--- src/rtl/operand_stage.sv ---
// RV32I decode/operand-fetch stage: register-file read with writeback bypass,
// busy-scoreboard RAW/WAW interlock, and a valid/ready ID/EX output register.
module operand_stage #(
    parameter int unsigned XLEN     = 32,
    parameter logic [31:0] NOP_INSN = 32'h0000_0013
) (
    input  logic            clk,
    input  logic            rst,
    input  logic            in_valid,
    output logic            in_ready,
    input  logic [XLEN-1:0] in_pc,
    input  logic [31:0]     in_insn,
    output logic [4:0]      rf_ra1,
    output logic [4:0]      rf_ra2,
    input  logic [XLEN-1:0] rf_rd1,
    input  logic [XLEN-1:0] rf_rd2,
    input  logic            wb_we,
    input  logic [4:0]      wb_wa,
    input  logic [XLEN-1:0] wb_wd,
    input  logic            flush,
    output logic            out_valid,
    input  logic            out_ready,
    output logic [XLEN-1:0] out_pc,
    output logic [31:0]     out_insn,
    output logic [XLEN-1:0] out_rs1_val,
    output logic [XLEN-1:0] out_rs2_val,
    output logic [31:0]     stall_cnt
);
    localparam logic [6:0] OPC_LUI    = 7'b0110111;
    localparam logic [6:0] OPC_AUIPC  = 7'b0010111;
    localparam logic [6:0] OPC_JAL    = 7'b1101111;
    localparam logic [6:0] OPC_JALR   = 7'b1100111;
    localparam logic [6:0] OPC_BRANCH = 7'b1100011;
    localparam logic [6:0] OPC_LOAD   = 7'b0000011;
    localparam logic [6:0] OPC_STORE  = 7'b0100011;
    localparam logic [6:0] OPC_OPIMM  = 7'b0010011;
    localparam logic [6:0] OPC_OP     = 7'b0110011;
    localparam logic [6:0] OPC_SYSTEM = 7'b1110011;

    // Returns {writes_rd, uses_rs1, uses_rs2}; writes_rd already excludes rd==x0.
    function automatic logic [2:0] f_decode(input logic [31:0] insn);
        logic [2:0] d;
        logic [2:0] f3;
        d  = 3'b000;
        f3 = insn[14:12];
        case (insn[6:0])
            OPC_LUI, OPC_AUIPC, OPC_JAL: d = 3'b100;
            OPC_JALR, OPC_LOAD, OPC_OPIMM: d = 3'b110;
            OPC_OP:                        d = 3'b111;
            OPC_BRANCH, OPC_STORE:         d = 3'b011;
            OPC_SYSTEM: begin
                d[2] = (f3 != 3'd0);
                d[1] = (f3 == 3'd1) || (f3 == 3'd2) || (f3 == 3'd3);
            end
            default:                       d = 3'b000;
        endcase
        if (insn[11:7] == 5'd0) d[2] = 1'b0;
        return d;
    endfunction

    logic [4:0]      w_rs1;
    logic [4:0]      w_rs2;
    logic [4:0]      w_rd;
    logic [2:0]      w_dec;
    logic [2:0]      w_out_dec;
    logic [31:0]     w_wb_mask;
    logic [31:0]     w_eff_busy;
    logic            w_hazard;
    logic            w_accept;
    logic [XLEN-1:0] w_op1;
    logic [XLEN-1:0] w_op2;
    logic [31:0]     w_busy_nxt;
    logic [31:0]     r_busy;

    assign w_rs1     = in_insn[19:15];
    assign w_rs2     = in_insn[24:20];
    assign w_rd      = in_insn[11:7];
    assign rf_ra1    = w_rs1;
    assign rf_ra2    = w_rs2;
    assign w_dec     = f_decode(in_insn);
    assign w_out_dec = f_decode(out_insn);

    // A register being written back this cycle is no longer busy for the reader.
    assign w_wb_mask  = wb_we ? (32'd1 << wb_wa) : 32'd0;
    assign w_eff_busy = r_busy & ~w_wb_mask;

    assign w_hazard = in_valid && ((w_dec[1] && w_eff_busy[w_rs1]) ||
                                   (w_dec[0] && w_eff_busy[w_rs2]) ||
                                   (w_dec[2] && w_eff_busy[w_rd]));
    assign in_ready = rst && !flush && !w_hazard && (!out_valid || out_ready);
    assign w_accept = in_valid && in_ready;

    assign w_op1 = (w_rs1 == 5'd0) ? '0 : ((wb_we && wb_wa == w_rs1) ? wb_wd : rf_rd1);
    assign w_op2 = (w_rs2 == 5'd0) ? '0 : ((wb_we && wb_wa == w_rs2) ? wb_wd : rf_rd2);

    // Scoreboard: writeback clears, accept sets, flush of the out entry clears last.
    always_comb begin
        w_busy_nxt = r_busy;
        if (wb_we && wb_wa != 5'd0) w_busy_nxt[wb_wa] = 1'b0;
        if (w_accept && w_dec[2]) w_busy_nxt[w_rd] = 1'b1;
        if (flush && out_valid && w_out_dec[2]) w_busy_nxt[out_insn[11:7]] = 1'b0;
        w_busy_nxt[0] = 1'b0;
    end

    always_ff @(posedge clk) begin
        if (!rst) begin
            out_valid   <= 1'b0;
            out_pc      <= '0;
            out_insn    <= NOP_INSN;
            out_rs1_val <= '0;
            out_rs2_val <= '0;
            r_busy      <= '0;
            stall_cnt   <= '0;
        end else begin
            r_busy <= w_busy_nxt;
            if (w_hazard && stall_cnt != 32'hFFFF_FFFF) stall_cnt <= stall_cnt + 32'd1;
            if (flush) begin
                out_valid <= 1'b0;
                out_insn  <= NOP_INSN;
            end else if (w_accept) begin
                out_valid   <= 1'b1;
                out_pc      <= in_pc;
                out_insn    <= in_insn;
                out_rs1_val <= w_op1;
                out_rs2_val <= w_op2;
            end else if (out_ready && out_valid) begin
                out_valid <= 1'b0;
            end
        end
    end
endmodule

--- config.mk ---
export PLATFORM = asap7
export DESIGN_NAME = operand_stage
export DESIGN_NICKNAME = d
export VERILOG_FILES = /design/src/rtl/operand_stage.sv
export SDC_FILE = /design/constraint.sdc
export NUM_CORES = 1
export LEC_CHECK = 0
export ABC_CLOCK_PERIOD_IN_PS = 440
export BUFFER_PORTS_ARGS = -buffer_cell BUFx4_ASAP7_75t_R
export CAP_MARGIN = 10
export CORE_MARGIN = 2
export CORE_UTILIZATION = 55
export CORNER = BC
export CTS_CLUSTER_SIZE = 24
export DETAILED_ROUTE_END_ITERATION = 10
export GPL_TIMING_DRIVEN = 0
export PLACE_DENSITY = 0.89
export SLEW_MARGIN = 20
export SYNTH_ARGS = -nofsm -noshare
export SYNTH_HDL_FRONTEND = slang
export SYNTH_SLANG_ARGS = --single-unit
--- constraint.sdc ---
# times in ps, capacitances in fF
create_clock -name clk -period 440 [get_ports clk]
set_clock_uncertainty 20 [all_clocks]
set_input_delay 88 -clock clk [delete_from_list [all_inputs] [get_ports clk]]
set_output_delay 88 -clock clk [all_outputs]
set_load 1 [all_outputs]
==> results of run 1 <==
[path summary, 6_finish.rpt]
check | endpoint | depth (start not counted)
hold reg to reg | stall_cnt[27]$_SDFFE_PN0P_ | 1
setup / recovery | in_ready | 11
setup reg to reg | stall_cnt[19]$_SDFFE_PN0P_ | 11
hold / removal | out_insn[14]$_SDFFE_PP0P_ | 2
[area by class of cell]
class	count	area [um^2]
well taps	128	3.73
clock inverters	12	2.38
flip-flops and latches	192	56.0
repair buffers	348	35.3
inverters	203	9.19
clock buffers	20	3.99
multi-input cells	975	95.5
fillers	1516	85.7
plain buffers	108	8.66
[through the flow]
stage | TNS, ps | setup slack (ps) | utilization, % | area, um^2
after floorplan | 0 | 9.91 | - | 167
after global placement | -3497 | -50.9 | 68.3 | 205
after detailed placement | -4098 | -54.1 | 68.3 | 205
after CTS | 0 | 0.379 | 71.0 | 213
after global routing | -1.00 | -1.00 | 71.5 | 215
final | 0 | 1.47 | 71.5 | 215
[metal layers]
layer  share of wire (%)  up-vias  GRT usage [%]
M7                  0.11        -          0.123
M6                 0.092        4              0
M5                   5.8       10           4.63
M4                    17      282           5.47
M3                    46     1537           26.8
M2                    31     8087           28.9
M1                     -     5780              -
[cell families after synthesis]
kind of cell           count (synthesis)  synth area share, %
flip-flops                           192                 33.4
XOR/XNOR                               7                0.671
AND/OR/NAND/NOR                      627                 33.9
AO/OA/AOI/OAI                        341                 21.8
buffers and inverters                312                 10.2
[synth_stat cells]
| cell | number |
|---|---|
| BUFx4f | 1 |
| OR3x2 | 3 |
| OA33x2 | 7 |
| OR2x2 | 82 |
| BUFx3 | 10 |
| NOR2x1 | 48 |
| BUFx6f | 1 |
| AND5x1 | 11 |
| NAND3x1 | 2 |
| AO32x1 | 8 |
| OA22x2 | 1 |
| OAI21x1 | 8 |
| OR3x1 | 62 |
| AND2x4 | 1 |
| XNOR2x2 | 5 |
| INVx1 | 203 |
| AND2x2 | 95 |
| DFFHQNx1 | 192 |
| AND4x1 | 45 |
| OAI22x1 | 2 |
| OR4x2 | 1 |
| AO21x1 | 163 |
| OR4x1 | 14 |
| OA222x2 | 1 |
| OA31x2 | 4 |
| OR5x1 | 6 |
| AOI22x1 | 4 |
| AO31x2 | 4 |
| AOI211x1 | 17 |
| NAND2x1 | 33 |
| AO21x2 | 1 |
| AOI221x1 | 1 |
| XOR2x2 | 2 |
| AND3x1 | 221 |
| BUFx2 | 97 |
| NOR3x1 | 3 |
| OA21x2 | 77 |
| AO22x1 | 2 |
| OA211x2 | 23 |
| AO221x1 | 5 |
| AOI21x1 | 13 |
[registers in the layout, summed over array words and instances (netlist names)]
register / cells
out_valid: 1
out_insn: 32
out_rs1_val: 32
out_pc: 32
r_busy: 31
stall_cnt: 32
out_rs2_val: 32
[worst register-to-register path, stage delays in order, from the launching register on]
cell      delay [ps]
DFFHQNx1          48
OR3x2             35
OR5x1             42
OR4x1             34
OR4x2             42
OR3x2             33
OR3x2             33
OAI21x1           16
AOI21x1           24
BUFx6f            26
AO21x1            18
OA211x2           25
[power breakdown]
group          leakage, nW  internal [mW]  switching [mW]  total, mW
Combinational          112          0.156           0.138      0.295
Sequential            31.4          0.683         0.00637      0.689
Clock                 5.18          0.284           0.302      0.586
Total                  148           1.12           0.447       1.57
[what timing repair did]
item,CTS,global route
resized for setup,29,16
setup buffers,6,8
pin swaps,8,16
endpoints found under the setup margin,1,1
==> impl_metrics.toml, run 1 <==
[run_status]
outcome = "completed"

[critical_path]
path_cells = "BUFx4, INVx1, AND5x2, OR3x1, OA211x2, OR4x1, AO32x1, OR2x2, NAND2x2, AOI211x1, BUFx5"
r2r_slack_ps = 40
critPathSlowestCell = "AND5x2"
crit_family = "simple AND/OR/NAND/NOR gates"
cp.arrival_ps = 331
startpoint = "wb_wa[4]"
worstSetupStartpointType = "primary input"
critPathKind = "primary input to output pin"
cp_max_fo = 6
cpPeakStageDelay_ps = 29
crit_required_ps = 332
reg2reg_from = "stall_cnt[0]$_SDFFE_PN0P_"
worstPathBufferInverterCount = 3
cp-end-kind = "output pin"

[timing]
max_slew_margin_pct = 80.2
finalCriticalPeriod_ps = 439
holdWs_ps = 18.0
max_freq_ghz = 2.28
final_max_slew_viol_count = 0
hold_viol_final = 0
tightest_slew_ps = 63.3
setup_viol = 0
fin_crit_sh_pct = 99.7

[logic_synthesis]
syn_nets = 1650
ys_seq_area_share_pct = 33.4
yosys.area.top_type = "DFFHQNx1"
synth_cell_types = 41
ys_seq_elements = 192
synth.area.top_cells = "DFFHQNx1 33%, AND3x1 12%, AO21x1 8.5%"
yosys_warnings = 1
syn-instance-count = 1479
yosysTopAreaCellShare_pct = 33.4
avgSynthCellArea_um2 = 0.113
syn_area_um2 = 167

[drt]
drt_first_pass_iters = 4
dr_wl_m3_um = 2490
via_per_inst = 7.91
vias = 15700
drt-total-wl_um = 5410
wl_m4_um = 902
drc_errors = 0
m2_length_um = 1690
wire_per_inst_um = 2.72
ant_nets = 0
drt_iter0_markers = 339

[global_route]
groute.usage.overall_pct = 13.5
overflow = 0
grt_pass1_wl_um = 7820
grt_max_degree = 20
grt_pass1_vias = 13900

[power]
peakVddDrop_mv = 3.01
p_leak_nw = 148
power_mw = 1.57
cellPowerDensity_nw_per_um2 = 7310

[cts]
cts_htree_levels = 4
clock_path_buffers = 2
clock_latency_ps = 68
cts_sinks = 192
cts_made_buffers = 17
cts_hold_buf = 0
cts_tree = "built"
root_buffer = "BUFx4"
clk_pin_slew_ps = 20

[die]
io_pins = 343
rows = 64
die-height_um = 21.4
die_w_um = 21.4
core_area_um2 = 300
start_util_pct = 55.7
die-area_um2 = 460

[layout]
diodes = 0
final_common_cell = "BUFx4"
nets = 2016
final_cell_count_no_fill = 1986
layout_common_cells = "333 x BUFx4, 221 x AND3x1, 200 x INVx1, 192 x DFFHQNx1, 162 x AO21x1"
area_delta_synth_final_pct = 28.3
drive_above_1_share_pct = 43.5

[run]
max_cap_viol_count = 0

[min_path]
min-delay-path-class = "primary input to register"
hold_start = "in_insn[14]"

[placed_design]
hpwl_um = 4310
io_buffers = 334
place_inst = 1941
routabilityCongestion = 0.631
Power figures use the tool's default switching activity.
==> run 2: changes to the inputs <==
--- a/config.mk
+++ b/config.mk
@@ -14,7 +14,7 @@
 export CTS_CLUSTER_SIZE = 24
 export DETAILED_ROUTE_END_ITERATION = 10
 export GPL_TIMING_DRIVEN = 0
-export PLACE_DENSITY = 0.89
+export PLACE_DENSITY_LB_ADDON = 0.15
 export SLEW_MARGIN = 20
 export SYNTH_ARGS = -nofsm -noshare
 export SYNTH_HDL_FRONTEND = slang
==> run 2 against run 1 <==
Sequential share of layout area is 0.10 points higher. First-iteration DRC count is 4.4% lower. Maximum frequency is 0.22% higher. Clock power is 3% lower. Non-clock buffer count is 4 lower. Routed wire length is 2.3% lower. Sequential power hardly changed. Utilization is 0.27 points lower. Largest cell class unchanged.
==> impl_metrics.toml, run 2 (synthesis results as in run 1) <==
[power]
peakVddDrop_mv = 3.00
internal_power_mw = 1.11
seqPwrFrac_pct = 44.5
clkPwrFrac_pct = 36.6
switching_share_pct = 28.0
p_switching_uw = 433
combPwrFrac_pct = 18.8
cellPowerDensity_nw_per_um2 = 7230
p_leak_nw = 148

[layout]
multiInputGateArea_um2 = 95.5
filler_cell_count = 1657
layout_common_cells = "333 x BUFx4, 221 x AND3x1, 200 x INVx1, 192 x DFFHQNx1, 162 x AO21x1"
stdcell_area_um2 = 214
area_delta_synth_final_pct = 27.8
drive_above_1_share_pct = 43.3
nets = 2012
final-seq-area_um2 = 56.0
diodes = 0
final_common_cell = "BUFx4"

[timing]
hold_viol_final = 0
rsz0062_at_grt = "no"
max_freq_ghz = 2.29
final_max_slew_viol_count = 0
layout_setup_ws_ps = 2.41
finalCriticalPeriod_ps = 438
tightest_slew_ps = 63.9
setup_viol = 0
fin_crit_sh_pct = 99.5
max_slew_margin_pct = 80.0

[critical_path]
critPathSlowestCell = "OR4x1"
crit_required_ps = 332
cp.arrival_ps = 330
path_cells = "BUFx4, BUFx6f, INVx5, OR4x1, NAND2x1, OA33x2, AND5x1, AND4x1, OA33x2, NAND2x2, AOI211x1, BUFx5"
r2r_cells = 11
cpPeakStageDelay_ps = 39
worstSetupStartpointType = "primary input"
cp_max_fo = 10
critPathKind = "primary input to output pin"
cpMostUsedCell = "OA33x2"
cp-end-kind = "output pin"

[cts]
cts_made_buffers = 17
clock_latency_ps = 66
clock_path_buffers = 2
clk_pin_slew_ps = 18
cts_hold_buf = 0
cts_tree = "built"
cts_htree_levels = 4
cts_sinks = 192
root_buffer = "BUFx4"

[drt]
wire_per_inst_um = 2.66
via_per_inst = 7.76
drt_first_pass_iters = 4
vias = 15400
drc_errors = 0
drt_iter0_markers = 324
ant_nets = 0
drt-total-wl_um = 5280

[die]
io_pins = 343
start_util_pct = 55.7
die_w_um = 21.4
rows = 64
die-area_um2 = 460
core_area_um2 = 300
die-height_um = 21.4

[global_route]
overflow = 0
grt_pass1_vias = 13500
grt_pass1_wl_um = 7660
groute.usage.overall_pct = 13.3
grt_max_degree = 19

[min_path]
hold_depth = 1
min-delay-path-class = "register to register"

[run]
max_cap_viol_count = 0

[placed_design]
post-place-ws_ps = -53.8
placed_cell_area_um2 = 205
hpwl_um = 4250
routabilityCongestion = 0.618
io_buffers = 334

[run_status]
outcome = "completed"
run 2: cell count changes in the layout (fill, tap and decap cells not counted), moves of 2 or more:
cell / before / now
INVx5: 2 / 5
BUFx3: 24 / 20
AND4x1: 41 / 43
AND4x2: 4 / 2
INVx8: 3 / 0
run 2: worst paths after layout:
| path | start | end | slack [ps] |
|---|---|---|---|
| worst max-delay path | wb_wa[1] | in_ready | 2 |
| worst min-delay path | stall_cnt[27]$_SDFFE_PN0P_ | stall_cnt[27]$_SDFFE_PN0P_ | 19 |
| worst max register to register | stall_cnt[4]$_SDFFE_PN0P_ | stall_cnt[0]$_SDFFE_PN0P_ | 44 |
| worst min register to register | stall_cnt[27]$_SDFFE_PN0P_ | stall_cnt[27]$_SDFFE_PN0P_ | 19 |
run 2: power by group through the flow:
stage                     clock network, mW  registers, mW  logic (mW)
after floorplan                           0          0.712       0.162
after global placement                    0          0.712       0.281
after detailed placement                  0          0.712       0.283
after CTS                             0.567          0.690       0.287
after global routing                  0.586          0.690       0.302
final                                 0.567          0.689       0.292
run 2: area by class of cell:
cell class                      instances  area share (%)
Inverter                              203            4.19
Clock inverter                         12            1.02
Clock buffer                           20            1.85
Tap cell                              128            1.74
Timing Repair Buffer                  344            16.4
Multi-Input combinational cell        975            44.6
Sequential cell                       192            26.2
Buffer                                108            3.99
run 2: what timing repair did:
action | CTS | global route
pin swaps | 4 | 14
resized for setup | 21 | 17
cloned | 0 | 0
hold endpoints to repair | 0 | 0
endpoints found under the setup margin | 1 | 1
setup buffers | 4 | 6
run 2: stage by stage:
step | hold WS, ps | utilization [%] | total power [mW] | TNS (ps) | instances
final | 18.7 | 71.2 | 1.55 | 0 | 1982
after global routing | 15.0 | 71.2 | 1.58 | 0 | 1982
after CTS | 17.8 | 70.8 | 1.54 | 0 | 1976
after detailed placement | 18.4 | 68.3 | 0.995 | -3715 | 1941
after global placement | 18.0 | 68.3 | 0.993 | -3641 | 1941
after floorplan | 17.0 | - | 0.873 | 0 | 1479
run 2: metal layers:
| metal | track usage, % | wire length, um | vias up |
|---|---|---|---|
| M7 | 0 | 0 | - |
| M6 | 0 | 2 | 0 |
| M5 | 5.51 | 371 | 6 |
| M4 | 4.91 | 823 | 313 |
| M3 | 25.5 | 2360 | 1399 |
| M2 | 29.0 | 1720 | 7881 |
| M1 | - | - | 5772 |
run 2: worst max-delay path: cells and delay by family:
| family | cells | cell delay (ps) |
|---|---|---|
| simple gates | 5 | 115 |
| buf+inv | 4 | 62 |
| compound gates | 3 | 55 |
==> run 3: changes to the inputs <==
--- a/config.mk
+++ b/config.mk
@@ -9,7 +9,7 @@
 export BUFFER_PORTS_ARGS = -buffer_cell BUFx4_ASAP7_75t_R
 export CAP_MARGIN = 10
 export CORE_MARGIN = 2
-export CORE_UTILIZATION = 55
+export CORE_UTILIZATION = 38
 export CORNER = BC
 export CTS_CLUSTER_SIZE = 24
 export DETAILED_ROUTE_END_ITERATION = 10
==> run 3 against run 2 <==
Hold slack got worse by 2.1 ps. Maximum frequency rose by 0.96%. Critical endpoint unchanged. Routed wire length rose by 8.9%. Clock-buffer cell count fell by 2.
==> impl_metrics.toml, run 3 (synthesis results as in run 1) <==
[run_status]
outcome = "completed"

[drt]
drt_first_pass_iters = 4
drc_errors = 0
vias = 14900
drt-total-wl_um = 5750
wire_per_inst_um = 2.86
ant_nets = 0
drt_iter0_markers = 341
via_per_inst = 7.42

[critical_path]
cpMostUsedCell = "AND4x1"
path_cells = "BUFx4, BUFx12f, NOR2x2, BUFx3, AND4x1, NOR2x1, AOI22x1, OA222x2, AND4x1, OA33x2, NAND2x2, AOI211x1, BUFx5"
crit_required_ps = 332
critPathSlowestCell = "OA222x2"
worstSetupStartpointType = "primary input"
critPathKind = "primary input to output pin"
cp_max_fo = 8
cp-end-kind = "output pin"
cp.arrival_ps = 325
cpPeakStageDelay_ps = 30

[layout]
layout_common_cells = "333 x BUFx4, 221 x AND3x1, 200 x INVx1, 192 x DFFHQNx1, 162 x AO21x1"
area_delta_synth_final_pct = 28.7
stdcell_area_um2 = 215
drive_above_1_share_pct = 43.5
diodes = 0
final_common_cell = "BUFx4"
nets = 2015

[power]
internal_power_mw = 1.10
power_mw = 1.54
p_leak_nw = 148
peakVddDrop_mv = 3.62
combPwrFrac_pct = 19.1
seqPwrFrac_pct = 44.8
switching_share_pct = 28.6
cellPowerDensity_nw_per_um2 = 7150
p_switching_uw = 441
clkPwrFrac_pct = 36.1

[timing]
rsz0062_at_grt = "no"
max_freq_ghz = 2.31
final_max_slew_viol_count = 0
holdWs_ps = 16.6
fin_crit_sh_pct = 98.5
max_slew_margin_pct = 79.0
tightest_slew_ps = 67.3
finalCriticalPeriod_ps = 433
hold_viol_final = 0
layout_setup_ws_ps = 6.57
setup_viol = 0

[die]
die_w_um = 25.0
core_area_um2 = 434
io_pins = 343
die-area_um2 = 624
start_util_pct = 38.5
rows = 77
die-height_um = 25.0

[placed_design]
placed_cell_area_um2 = 206
post-place-ws_ps = -59.1
routabilityCongestion = 0.601
io_buffers = 334
hpwl_um = 4690

[global_route]
overflow = 0
grt_pass1_vias = 13400
grt_pass1_wl_um = 8120
groute.usage.overall_pct = 10.7
grt_max_degree = 20

[cts]
cts_htree_levels = 4
cts_tree = "built"
cts_sinks = 192
cts_made_buffers = 17
clk_pin_slew_ps = 15
clock_latency_ps = 69
clock_path_buffers = 2
cts_hold_buf = 0
root_buffer = "BUFx4"

[min_path]
min-delay-path-class = "primary input to register"

[run]
max_cap_viol_count = 0
## run 3: cell count changes in the layout (fill, tap and decap cells not counted), moves of 2 or more
cell          delta
CKINVDCx5p33     +2
BUFx3            +2
CKINVDCx8        +3
INVx5            -3
AND4x2           +2
AND4x1           -2
BUFx2            -2
## run 3: what timing repair did
| action | in CTS | in global routing |
|---|---|---|
| resized for setup | 28 | 13 |
| endpoints found under the hold margin | 0 | 0 |
| gates cloned | 0 | 0 |
| setup buffers | 7 | 6 |
| setup endpoints to repair | 1 | 1 |
| pin swaps | 9 | 18 |
## run 3: area by class of cell
| type | instances | area, um^2 |
|---|---|---|
| Fill cell | 2323 | 219 |
| Multi-Input combinational cell | 975 | 95.5 |
| Sequential cell | 192 | 56.0 |
| Timing Repair Buffer | 347 | 35.3 |
| Inverter | 203 | 8.95 |
| Buffer | 108 | 8.63 |
| Tap cell | 154 | 4.49 |
| Clock buffer | 18 | 3.60 |
| Clock inverter | 14 | 2.95 |
## run 3: routing by layer
metal | part of all wire (%) | up-vias | global-route usage, % | routed length [um]
M1 | - | 5778 | - | -
M2 | 37 | 7814 | 23.7 | 2150
M3 | 42 | 1099 | 19.5 | 2450
M4 | 14 | 220 | 5.33 | 795
M5 | 6.2 | 2 | 4.39 | 358
M6 | 0 | 0 | 0 | 0
M7 | 0 | - | 0 | 0
## run 3: worst paths after layout
path,slack (ps),cells past startpoint,end,start
min reg2reg,19,1,stall_cnt[27]$_SDFFE_PN0P_,stall_cnt[27]$_SDFFE_PN0P_
min,17,2,out_pc[7]$_SDFFE_PN0P_,in_pc[7]
max,7,13,in_ready,wb_wa[1]
max reg2reg,46,11,stall_cnt[0]$_SDFFE_PN0P_,stall_cnt[0]$_SDFFE_PN0P_
## run 3: critical path: cells and delay by family
family / cells / cell delay [ps]
buf+inv: 4 / 69
compound gates: 4 / 79
simple gates: 5 / 84
## run 3: power groups by stage
stage / combinational, mW / clock (mW) / sequential (mW)
floorplan: 0.162 / 0 / 0.712
global placement: 0.286 / 0 / 0.712
detailed placement: 0.287 / 0 / 0.712
CTS: 0.292 / 0.565 / 0.690
global route: 0.306 / 0.586 / 0.690
finish: 0.294 / 0.557 / 0.690
## run 3: per-stage QoR
step / instances / TNS (ps) / utilization [%]
2_1_floorplan: 1479 / 0 / -
3_3_place_gp: 1967 / -4612 / 47.4
3_5_place_dp: 1967 / -4700 / 47.4
4_1_cts: 2005 / 0 / 49.3
5_1_grt: 2011 / 0 / 49.6
6_report: 2011 / 0 / 49.6
